## src/rtl/spi_slave_phy_sync.sv

```systemverilog
// SPI slave PHY, fully oversampled in the system clock domain.
// SCLK, CS and MOSI are synchronised and edge-detected on clk; no logic runs on SCLK.
// Provides word-level rx pulses and a single-entry, flow-controlled tx holding register.
`timescale 1ns / 1ps

module spi_slave_phy_sync #(
  parameter int unsigned      WIDTH       = 8,
  parameter bit               CPOL        = 1'b0,
  parameter bit               CPHA        = 1'b0,
  parameter bit               MSB_FIRST   = 1'b1,
  parameter int unsigned      SYNC_STAGES = 2,
  parameter logic [WIDTH-1:0] TX_IDLE     = '1
) (
  input  logic             clk,
  input  logic             rst_n,
  input  logic             spi_cs,
  input  logic             spi_clk,
  input  logic             spi_mosi,
  output logic             spi_miso,
  output logic             spi_miso_oe,
  output logic             rx_valid,
  output logic [WIDTH-1:0] rx_data,
  input  logic             tx_valid,
  output logic             tx_ready,
  input  logic [WIDTH-1:0] tx_data,
  output logic             tx_underrun,
  output logic             frame_start,
  output logic             frame_end,
  output logic             frame_err
);

  localparam int unsigned CNT_W   = $clog2(WIDTH);
  localparam int unsigned FLUSH_W = $clog2(SYNC_STAGES + 1);
  localparam logic [CNT_W-1:0]   LAST_BIT   = CNT_W'(WIDTH - 1);
  localparam logic [FLUSH_W-1:0] FLUSH_DONE = FLUSH_W'(SYNC_STAGES);

  logic [SYNC_STAGES-1:0] cs_sync_q, sclk_sync_q, mosi_sync_q;
  logic                   sclk_dly_q;
  logic [FLUSH_W-1:0]     flush_cnt_q;
  logic                   cs_idle_q;   // previous cycle saw a genuine (flushed) CS high
  logic                   active_q;
  logic [CNT_W-1:0]       bit_cnt_q;
  logic [WIDTH-1:0]       rx_shift_q, tx_shift_q, hold_q;
  logic                   hold_full_q;

  logic             cs_s, sclk_s, mosi_s, flushed;
  logic             lead_edge, trail_edge, in_frame;
  logic             sample_evt, shift_evt, cs_fall, cs_rise, word_done, reload, hold_wr;
  logic [WIDTH-1:0] rx_next;

  // Edge and frame event decode from the synchronised inputs.
  always_comb begin
    cs_s       = cs_sync_q[SYNC_STAGES-1];
    sclk_s     = sclk_sync_q[SYNC_STAGES-1];
    mosi_s     = mosi_sync_q[SYNC_STAGES-1];
    flushed    = (flush_cnt_q == FLUSH_DONE);
    lead_edge  = (sclk_s != CPOL) && (sclk_dly_q == CPOL);
    trail_edge = (sclk_s == CPOL) && (sclk_dly_q != CPOL);
    // A CS rise in the same cycle as an SCLK edge drops the edge.
    in_frame   = active_q && !cs_s;
    sample_evt = in_frame && (CPHA ? trail_edge : lead_edge);
    // The first bit of a word is already on MISO from the reload.
    shift_evt  = in_frame && (CPHA ? lead_edge : trail_edge) && (bit_cnt_q != '0);
    cs_fall    = !active_q && cs_idle_q && !cs_s;
    cs_rise    = active_q && cs_s;
    word_done  = sample_evt && (bit_cnt_q == LAST_BIT);
    reload     = cs_fall || word_done;
    hold_wr    = tx_valid && !hold_full_q;
    rx_next    = MSB_FIRST ? {rx_shift_q[WIDTH-2:0], mosi_s} : {mosi_s, rx_shift_q[WIDTH-1:1]};
  end

  assign tx_ready    = !hold_full_q;
  assign spi_miso_oe = active_q;

  // All state: synchronisers, frame tracking, shift registers, holding register and pulses.
  always_ff @(posedge clk) begin
    if (!rst_n) begin
      cs_sync_q   <= '1;
      sclk_sync_q <= {SYNC_STAGES{CPOL}};
      mosi_sync_q <= '0;
      sclk_dly_q  <= CPOL;
      flush_cnt_q <= '0;
      cs_idle_q   <= 1'b0;
      active_q    <= 1'b0;
      bit_cnt_q   <= '0;
      rx_shift_q  <= '0;
      tx_shift_q  <= '0;
      hold_q      <= '0;
      hold_full_q <= 1'b0;
      spi_miso    <= 1'b0;
      rx_valid    <= 1'b0;
      rx_data     <= '0;
      tx_underrun <= 1'b0;
      frame_start <= 1'b0;
      frame_end   <= 1'b0;
      frame_err   <= 1'b0;
    end else begin
      cs_sync_q   <= {cs_sync_q[SYNC_STAGES-2:0], spi_cs};
      sclk_sync_q <= {sclk_sync_q[SYNC_STAGES-2:0], spi_clk};
      mosi_sync_q <= {mosi_sync_q[SYNC_STAGES-2:0], spi_mosi};
      sclk_dly_q  <= sclk_s;
      // Until the reset presets have flushed out, a low CS cannot count as a fall.
      if (!flushed) flush_cnt_q <= flush_cnt_q + FLUSH_W'(1);
      cs_idle_q   <= flushed && cs_s;

      frame_start <= cs_fall;
      frame_end   <= cs_rise;
      frame_err   <= cs_rise && (bit_cnt_q != '0);
      rx_valid    <= word_done;
      tx_underrun <= reload && !hold_full_q;

      if (cs_fall)      active_q <= 1'b1;
      else if (cs_rise) active_q <= 1'b0;

      if (cs_rise)         bit_cnt_q <= '0;
      else if (word_done)  bit_cnt_q <= '0;
      else if (sample_evt) bit_cnt_q <= bit_cnt_q + CNT_W'(1);

      if (sample_evt) rx_shift_q <= rx_next;
      if (word_done)  rx_data    <= rx_next;

      if (reload) begin
        tx_shift_q <= hold_full_q ? hold_q : TX_IDLE;
      end else if (shift_evt) begin
        tx_shift_q <= MSB_FIRST ? {tx_shift_q[WIDTH-2:0], 1'b0} : {1'b0, tx_shift_q[WIDTH-1:1]};
      end

      // A write can only land while empty, so it never collides with a reload from full.
      if (hold_wr) begin
        hold_q      <= tx_data;
        hold_full_q <= 1'b1;
      end else if (reload) begin
        hold_full_q <= 1'b0;
      end

      spi_miso <= MSB_FIRST ? tx_shift_q[WIDTH-1] : tx_shift_q[0];
    end
  end

endmodule

```

## config.mk

```make
export PLATFORM = ihp-sg13g2
export DESIGN_NAME = spi_slave_phy_sync
export DESIGN_NICKNAME = d
export VERILOG_FILES = /design/src/rtl/spi_slave_phy_sync.sv
export SDC_FILE = /design/constraint.sdc
export NUM_CORES = 1
export LEC_CHECK = 0
export ABC_AREA = 1
export BUFFER_PORTS_ARGS = -buffer_cell sg13g2_buf_1
export CORE_UTILIZATION = 58
export CTS_BUF_LIST = sg13g2_buf_4
export DETAILED_ROUTE_END_ITERATION = 10
export GPL_ROUTABILITY_DRIVEN = 0
export PLACE_DENSITY = 0.93
export SLEW_MARGIN = 20
export SYNTH_ARGS = -nofsm -noshare
export SYNTH_HDL_FRONTEND = slang
export SYNTH_SLANG_ARGS = --single-unit
```

## constraint.sdc

```tcl
create_clock -name clk -period 1.1 [get_ports clk]
set_input_delay 0.165 -clock clk [delete_from_list [all_inputs] [get_ports clk]]
set_output_delay 0.165 -clock clk [all_outputs]
set_load 0.05 [all_outputs]
```

# --- After elaboration in Yosys (flattened, before gate mapping) ---
# Index checks and enable logic that the tools add are counted.
totals:
  output_inout_bits: 16
  wordCells: 56
  regBits: 52
  input_bits: 14
op_classes:
  reduce_logical: 23
  addsub: 2
  eq_ne: 2
  n_mux: 7
  bitwise_logic: 3
ops:
  columns: ["op", "n"]
  rows:
  - ["$mux W8", 3]
  - ["$logic_and A1 B1 Y1", 14]
  - ["$reduce_bool A2 Y1", 3]
  - ["$mux W1", 4]
  - ["$add A3 B1 Y3 const B", 1]
  - ["$eq A3 B3 Y1 const B", 1]
  - ["$logic_not A1 Y1", 3]
  - ["$not A1 Y1", 3]
  - ["$reduce_bool A3 Y1", 1]
  - ["$reduce_or A3 Y1", 1]
  - ["$add A2 B1 Y2 const B", 1]
  - ["$eq A2 B2 Y1 const B", 1]
  - ["$logic_or A1 B1 Y1", 1]

# --- Logic depth before layout (Yosys ltp) ---
# Gate-level depths: netlist of the first run.
depth:
  depth_word: 7
  depth_mapped: 9
  mapped_depth_nobuf: 9

# --- Worst setup path before layout of the first run ---
# Ideal clock, no wire load.
synth_path:
  path_type: "register to register"
  from: "register active_q (netlist: spi_miso_oe)"
  to: "register tx_shift_q[6]"
  slack_ns: 0.068
  period_less_slack_ns: 1.032
  required_ns: 0.981
  path_buffers: 1
  setup_ns: 0.119
  t_arrival_ns: 0.913
  stages_incl_launch_ff: 8
  path_cell_list: "dfrbpq_1 nand2_2 nor2_2 nand2_2 nand2_2 buf_8 a21oi_1 nor2b_1"
synth_via:
  elab_chain_cells: 5
  word_cells_on_any_way: 11
  classes_between: "mux: 1; reduce/logical: 10"
synth_lines:
  columns: ["item", "line", "source"]
  rows:
  - ["start, declared", "41", "logic active_q;"]
  - ["start signal, assigned", "84", "active_q <= 1'b0;"]
  - ["start signal, assigned", "112", "if (cs_fall) active_q <= 1'b1;"]
  - ["start signal, assigned", "113", "else if (cs_rise) active_q <= 1'b0;"]
  - ["$logic_not A1 Y1 or $logic_and A1 B1 Y1 (tied branches)", "64, 60", null]
  - ["$logic_and A1 B1 Y1 (on tied branches)", "64, 61", null]
  - ["$logic_and A1 B1 Y1 (on tied branches)", "64, 66", null]
  - ["$logic_or A1 B1 Y1", "67", "reload = cs_fall || word_done;"]
  - ["$mux W8 or $reduce_bool A2 Y1 (tied branches)", null, null]
  - ["end signal, assigned", "123", "tx_shift_q <= hold_full_q ? hold_q : TX_IDLE;"]
  - ["end signal, assigned", "125", "tx_shift_q <= MSB_FIRST ? {tx_shift_q[WIDTH-2:0], 1'b0} : {1'b0, tx_shift_q[WIDTH-1:1]};"]
  - ["end, declared", "43", "logic [WIDTH-1:0] rx_shift_q, tx_shift_q, hold_q;"]
# Several ways; a longest one is shown, not always the timed one.
# A chain may end at the register's enable or synchronous reset.

# --- Worst setup path in the final report of the first run ---
layout_path:
  from: "register bit_cnt_q[1]"
  to: "register tx_shift_q[7]"
layout_via:
  elab_chain_cells: 4
  word_cells_on_any_way: 7
  classes_between: "eq/ne: 1; mux: 1; reduce/logical: 5"
layout_lines:
  columns: ["item", "line", "source"]
  rows:
  - ["start, declared", "42", "logic [CNT_W-1:0] bit_cnt_q;"]
  - ["start signal, assigned", "117", "else if (sample_evt) bit_cnt_q <= bit_cnt_q + CNT_W'(1);"]
  - ["$eq A3 B3 Y1", "66", "word_done = sample_evt && (bit_cnt_q == LAST_BIT);"]
  - ["$logic_and A1 B1 Y1", "66", null]
  - ["$logic_or A1 B1 Y1", "67", null]
  - ["$mux W8 or $reduce_bool A2 Y1 (tied branches)", null, null]
# Several ways; a longest one is shown, not always the timed one.

==> results of run 1 <==
## critical path: cells and delay by family (launching register included)
| kind | cells | cell delay, ns |
|---|---|---|
| simple gates | 5 | 0.48 |
| compound gates | 1 | 0.07 |
| flops | 1 | 0.22 |
| buf+inv | 1 | 0.13 |
## what timing repair did
action / 4_1_cts / 5_1_grt
gates resized for setup: 0 / 4
endpoints found under the setup margin: 0 / 12
endpoints found under the hold margin: 0 / 0
## how the worst max path moves through the flow
stage                            start  slack, ns  depth (start not counted)            end
after floorplan            spi_miso_oe       0.07                          7  tx_shift_q[6]
after global placement    bit_cnt_q[0]       0.12                          7     rx_data[7]
after detailed placement  bit_cnt_q[0]       0.04                          7     rx_data[3]
after CTS                 bit_cnt_q[0]       0.02                          7     rx_data[3]
after global routing      bit_cnt_q[1]      0.008                          7     rx_data[3]
final                     bit_cnt_q[1]       0.10                          7  tx_shift_q[7]
## kinds of logic after synthesis
group | count (synthesis) | share of synthesized area (%)
flip-flops | 52 | 63.07
XOR/XNOR | 1 | 0.3594
AO/OA/AOI/OAI | 57 | 12.94
other | 1 | 0.1797
buffers and inverters | 45 | 7.053
AND/OR/NAND/NOR | 81 | 16.40
## placed cells by master, fill, tap and decap left out, types with 2 or more instances in the layout
cell type  count
buf_2          3
nand2b_1       5
nand2_1       33
inv_1         39
nor2_2         2
o21ai_1       25
buf_1         42
tiehi         52
nor2_1        18
nand3b_1       2
nand3_1        6
inv_2          3
nor3_1         3
dfrbpq_1      51
a21oi_1       31
buf_4         10
nor2b_1        6
nand2_2        4
## per-layer routing
layer   share of wire (%)  vias up  GRT usage [%]
Metal1                  -      942              -
Metal2                 58      673          17.58
Metal3                 40       21          9.245
Metal4                1.7        0              0
Metal5                  0        -              0
## power breakdown
| part | total (mW) | internal [mW] | switching (mW) |
|---|---|---|---|
| clock | 0.697 | 0.312 | 0.385 |
| sequential | 2.62 | 2.60 | 0.0176 |
| combinational | 0.131 | 0.0420 | 0.0891 |
## final cells by class
cell class                 count  share of cell area (%)
sequential                    52                   52.70
tie                           52                   7.802
multi-input combinational    139                   24.79
timing repair buffer          46                   7.164
clock buffer                   9                   2.701
clock inverter                 4                  0.4501
inverter                      38                   4.389
## Yosys cell counts
| cell type | n | share of area, % |
|---|---|---|
| dfrbpq_1 | 52 | 63 |
| inv_1 | 35 | 4.7 |
| nand2_1 | 33 | 5.9 |
| a21oi_1 | 31 | 7.0 |
| o21ai_1 | 25 | 5.6 |
| nor2_1 | 18 | 3.2 |
| nand3_1 | 6 | 1.3 |
| nor2b_1 | 6 | 1.3 |
| nand2b_1 | 5 | 1.1 |
| nand2_2 | 4 | 1.1 |
| buf_1 | 3 | 0.54 |
| buf_2 | 3 | 0.67 |
| inv_2 | 3 | 0.54 |
| nor3_1 | 3 | 0.67 |
| nand3b_1 | 2 | 0.63 |
| nor2_2 | 2 | 0.54 |
| a21oi_2 | 1 | 0.36 |
| and2_1 | 1 | 0.22 |
| buf_8 | 1 | 0.58 |
| nor4_1 | 1 | 0.27 |
| tiehi | 1 | 0.18 |
| xnor2_1 | 1 | 0.36 |
## metrics by stage
step                hold WS, ns  total power, mW  util [%]
global placement         0.2436            2.770     70.96
global route            0.05374            3.571     73.38
floorplan                0.2412            2.740         -
detailed placement       0.2469            2.778     70.96
CTS                     0.06558            3.466     73.27
finish                  0.07296            3.446     73.38
## state kept, by name, indices dropped and copies added, names as in the netlist, 2 cells and up
register,count
rx_shift_q,7
cs_sync_q,2
mosi_sync_q,2
bit_cnt_q,3
sclk_sync_q,2
rx_data,8
tx_shift_q,8
hold_q,8
flush_cnt_q,2
==> flow_metrics.env, run 1 <==
export IMPL_diodes=0
export IMPL_placedInstanceArea_um2=4678
export IMPL_hold_violations=0
export IMPL_postLayoutCellArea_um2=4837
export IMPL_finalSetupTns_ns=0
export IMPL_place_ws_ns=0.04148
export IMPL_end_kind="flip-flop"
export IMPL_setup_ws_ns=0.1035
export IMPL_cts_path_max_buffers=2
export IMPL_critPathKind="flip-flop to flip-flop"
export IMPL_whs_endpoint="sclk_sync_q[0]"
export IMPL_worstPathRequired_ns=1.22
export IMPL_hold_start="spi_clk"
export IMPL_startpoint_type="flip-flop"
export IMPL_cts_tree="done"
export IMPL_yosys_register_bits=52
export IMPL_fmax_mhz=1003
export IMPL_fin_crit_sh_pct=90.59
export IMPL_slew_headroom_pct=90.41
export IMPL_p_leak_nw=132.6
export IMPL_grt_max_degree=9
export IMPL_crit_fanout=7
export IMPL_numPortBuffers=29
export IMPL_cts_setup_buffers=0
export IMPL_htreeDepth=3
export IMPL_r2r_end="tx_shift_q[7]"
export IMPL_drv_cap=0
export IMPL_synthCells=237
export IMPL_nets=352
export IMPL_maxSlewViolCount=0
export IMPL_hold_path_class="input port to flip-flop"
export IMPL_wl_um=5949
export IMPL_core_area_um2=6592
export IMPL_period_minus_slack_ns=0.9965
export IMPL_dieWidth_um=118.4
export IMPL_grt_usage_pct=6.444
export IMPL_regToRegStartpoint="bit_cnt_q[1]"
export IMPL_crit_chain="nand2_1, nor2_1, nand2_2, nand2_2, buf_4, a21oi_1, nor2b_1"
export IMPL_p_per_area_nw_per_um2=712.4
export IMPL_crit_arrival_ns=1.12
export IMPL_postCtsHoldBufs=0
export IMPL_seq_area_um2=2549
export IMPL_drtPass1Iterations=4
export IMPL_slowest_stage="dfrbpq_1"
export IMPL_drive_gt1_share_pct=7.059
export IMPL_fp_row_count=21
export IMPL_critical_path_max_stage_delay_ns=0.22
export IMPL_cp_common_cell="nand2_2"
export IMPL_numClockSinks=52
export IMPL_drv_fanout=0
export IMPL_cts_root_buffer="buf_4"
export IMPL_antenna_found_initial=0
export IMPL_nWellTaps=0
export IMPL_syn_to_final_growth_pct=19.77
export IMPL_die_area_um2=14030
export IMPL_dieHeight_um=118.4
export IMPL_dpl_cell_count=327
export IMPL_rr_worst_depth=7
export IMPL_drcViolationCount=0
export IMPL_rsz0062_at_grt="true"
export IMPL_grt_overflow=0
export IMPL_wl_per_cell_um=17.50
export IMPL_yosysWarnings=1
export IMPL_multiInputGateArea_um2=1199
export IMPL_clock_latency_ns=0.23
export IMPL_io_pins=30
export IMPL_syn_area_um2=4039
export IMPL_tightest_slew_ns=0.2405
export IMPL_wl_metal4_um=99
export IMPL_viasPerCell=4.812
export IMPL_grt_pass1_vias=1720
export IMPL_hold_depth=3
export IMPL_clk_pin_slew_ns=0.05
export IMPL_avgSynthCellArea_um2=17.04
export IMPL_fillers=302
export IMPL_grt_pass1_wl_um=9950
export IMPL_start_util_pct=61.27
export IMPL_wl_metal3_um=2396
export IMPL_cts_inserted_buffers=9
export IMPL_synth_seq_area_share_pct=63.07
export IMPL_ant_nets=0
export IMPL_synth_cell_types=22
export IMPL_vdd_ir_drop_max_uv=5728
export IMPL_skew_ns=0.002698
export IMPL_setup_viol=0
export IMPL_drt_iter0_drc=64
export IMPL_num_vias=1636
export IMPL_r2r_slack_ns=0.10
export IMPL_hpwl_um=4529
export IMPL_wl_metal2_um=3453
export IMPL_status="finished, final reports clean"
export IMPL_fin_cells=340
No activity file was read; power rests on OpenSTA's default activity.
==> inputs of run 2 (changes only) <==
--- a/config.mk
+++ b/config.mk
@@ -5,7 +5,7 @@
 export SDC_FILE = /design/constraint.sdc
 export NUM_CORES = 1
 export LEC_CHECK = 0
-export ABC_AREA = 1
+export ABC_AREA = 0
 export BUFFER_PORTS_ARGS = -buffer_cell sg13g2_buf_1
 export CORE_UTILIZATION = 58
 export CTS_BUF_LIST = sg13g2_buf_4
==> run 2 against run 1 <==
  * Sequential cell count did not move
  * Global-route usage rose by 0.13 points
  * Routed wire length rose by 8.6%
  * Largest cell class unchanged
==> flow_metrics.env, run 2 <==
export IMPL_status="finished, final reports clean"
export IMPL_vdd_ir_drop_max_uv=4240
export IMPL_hpwl_um=4708
export IMPL_yosys_area_top_type="dfrbpq_1"
export IMPL_nWellTaps=0
export IMPL_path_buf_inv=1
export IMPL_synth_cell_types=25
export IMPL_total_power_mw=3.480
export IMPL_place_ws_ns=-0.07705
export IMPL_cts_root_buffer="buf_4"
export IMPL_hold_path_class="input port to flip-flop"
export IMPL_skew_ns=0.006529
export IMPL_drive_gt1_share_pct=13.52
export IMPL_wl_metal4_um=148
export IMPL_postLayoutCellArea_um2=5028
export IMPL_grt_pass1_vias=1666
export IMPL_htreeDepth=3
export IMPL_antenna_found_initial=0
export IMPL_worstSetupEndpoint="tx_shift_q[0]"
export IMPL_cp_depth=6
export IMPL_drt_iter0_drc=56
export IMPL_fillers=264
export IMPL_slew_headroom_pct=87.28
export IMPL_syn_to_final_growth_pct=23.54
export IMPL_drcViolationCount=0
export IMPL_grt_max_degree=9
export IMPL_synth_seq_area_share_pct=62.60
export IMPL_wl_metal2_um=3739
export IMPL_crit_fanout=8
export IMPL_clk_pin_slew_ns=0.05
export IMPL_tightest_slew_ns=0.3189
export IMPL_yosys_register_bits=52
export IMPL_wl_per_cell_um=20.32
export IMPL_synth_area_leaders="dfrbpq_1, mux2_1, and2_1, nor2_1, a21oi_1"
export IMPL_end_kind="flip-flop"
export IMPL_cp_common_cell="and3_1"
export IMPL_worstPathRequired_ns=1.22
export IMPL_r2r_end="tx_shift_q[0]"
export IMPL_numPortBuffers=29
export IMPL_cp_startpoint="bit_cnt_q[0]"
export IMPL_fin_crit_sh_pct=98.88
export IMPL_grt_usage_pct=6.576
export IMPL_cts_path_max_buffers=2
export IMPL_p_per_area_nw_per_um2=692.1
export IMPL_dieWidth_um=118.8
export IMPL_crit_arrival_ns=1.20
export IMPL_synthCells=205
export IMPL_viasPerCell=5.189
export IMPL_hold_violations=0
export IMPL_whs_ns=0.07805
export IMPL_ant_nets=0
export IMPL_synth_top_cell_area_share_pct=62.60
export IMPL_drtPass1Iterations=4
export IMPL_drv_fanout=0
export IMPL_setup_viol=0
export IMPL_p_leak_nw=127.7
export IMPL_cts_inserted_buffers=9
export IMPL_grt_pass1_wl_um=10210
export IMPL_drv_cap=0
export IMPL_grt_overflow=0
export IMPL_io_pins=30
export IMPL_fp_row_count=21
export IMPL_crit_chain="and3_1, nand4_1, o21ai_1, buf_4, nand2b_1, and3_1"
export IMPL_critPathKind="flip-flop to flip-flop"
export IMPL_startpoint_type="flip-flop"
export IMPL_r2r_slack_ns=0.01
export IMPL_yosysWarnings=1
export IMPL_maxSlewViolCount=0
export IMPL_cts_tree="done"
export IMPL_rr_worst_depth=6
export IMPL_slowest_stage="dfrbpq_2"
export IMPL_setup_ws_ns=0.01230
export IMPL_yosysMostFrequentCell="dfrbpq_1"
export IMPL_regToRegStartpoint="bit_cnt_q[0]"
export IMPL_wl_metal3_um=2573
export IMPL_synth_commonest_cells="dfrbpq_1, nor2_1, and2_1, inv_1"
export IMPL_placedInstanceArea_um2=4721
export IMPL_rsz0062_at_grt="true"
export IMPL_diodes=0
export IMPL_layout_common_cells="tiehi, dfrbpq_1, buf_1"
export IMPL_critical_path_max_stage_delay_ns=0.21
export IMPL_period_minus_slack_ns=1.088
export IMPL_die_area_um2=14110
export IMPL_avgSynthCellArea_um2=19.85
export IMPL_postCtsHoldBufs=0
export IMPL_core_area_um2=6592
export IMPL_syn_area_um2=4070
export IMPL_synth_main_ff_cell="dfrbpq_1"
export IMPL_wl_um=6462
export IMPL_top_regs="hold_q (8), rx_data (8), tx_shift_q (8)"
export IMPL_numClockSinks=52
export IMPL_dieHeight_um=118.8
export IMPL_fmax_mhz=919.4
export IMPL_clock_latency_ns=0.23
export IMPL_num_vias=1650
export IMPL_cpLargestDelayFamily="simple AND/OR/NAND/NOR gates"
export IMPL_start_util_pct=61.74
export IMPL_final_common_cell="tiehi"
export IMPL_nets=330
run 2: through the flow:
| step | std cells | util (%) | setup TNS (ns) |
|---|---|---|---|
| 3_5_place_dp | 294 | 71.62 | -0.4295 |
| 2_1_floorplan | 256 | - | -0.2308 |
| 4_1_cts | 312 | 74.76 | 0 |
| 6_report | 318 | 76.27 | 0 |
| 5_1_grt | 318 | 76.27 | -0.6257 |
| 3_3_place_gp | 294 | 71.62 | -0.08883 |
run 2: worst min-delay path by stage:
stage                              start        endpoint  slack, ns  depth (start not counted)
after floorplan           mosi_sync_q[0]  mosi_sync_q[1]       0.25                          1
after global placement    sclk_sync_q[0]  sclk_sync_q[1]       0.25                          1
after detailed placement  sclk_sync_q[0]  sclk_sync_q[1]       0.25                          1
after CTS                       spi_mosi  mosi_sync_q[0]       0.07                          2
after global routing              spi_cs    cs_sync_q[0]       0.06                          2
final                           spi_mosi  mosi_sync_q[0]       0.08                          2
run 2: power breakdown:
group	total [mW]	internal (mW)	switching, mW
Sequential	2.62	2.60	0.0216
Clock	0.704	0.312	0.391
Combinational	0.152	0.0579	0.0940
Total	3.48	2.97	0.507
run 2: cells by family after synthesis:
group           after synthesis  share of synthesized area [%]
compound gates               33                          7.884
buf+inv                      24                          4.370
xor+xnor                      4                          1.427
other cells                   1                         0.1783
simple gates                 77                          17.30
mux                          14                          6.242
flops                        52                          62.60
run 2: worst register-to-register path, stage delays in order, from the launching register on:
cell and delay, ns:
dfrbpq_2 0.21, and3_1 0.13, nand4_1 0.12, o21ai_1 0.13, buf_4 0.19, nand2b_1 0.08
and3_1 0.11
run 2: metal layers:
layer	part of all wire (%)	track usage, %	up-vias
Metal5	0	0	-
Metal4	2.3	0	0
Metal1	-	-	894
Metal2	58	18.47	717
Metal3	40	9.031	39
run 2: area by class of cell:
cell class                 count  area, µm²  share of cell area, %
clock buffer                   9      130.6                  2.598
clock inverter                 4      21.77                 0.4331
inverter                      15      81.65                  1.624
timing repair buffer          58      479.0                  9.527
multi-input combinational    128       1384                  27.54
tie                           52      377.4                  7.506
sequential                    52       2553                  50.78
run 2: what timing repair did:
| action | in CTS | in global routing |
|---|---|---|
| endpoints found under the setup margin | 15 | 19 |
| setup buffers | 5 | 7 |
| cloned | 0 | 0 |
| pin swaps | 2 | 4 |
| gates resized for setup | 6 | 11 |
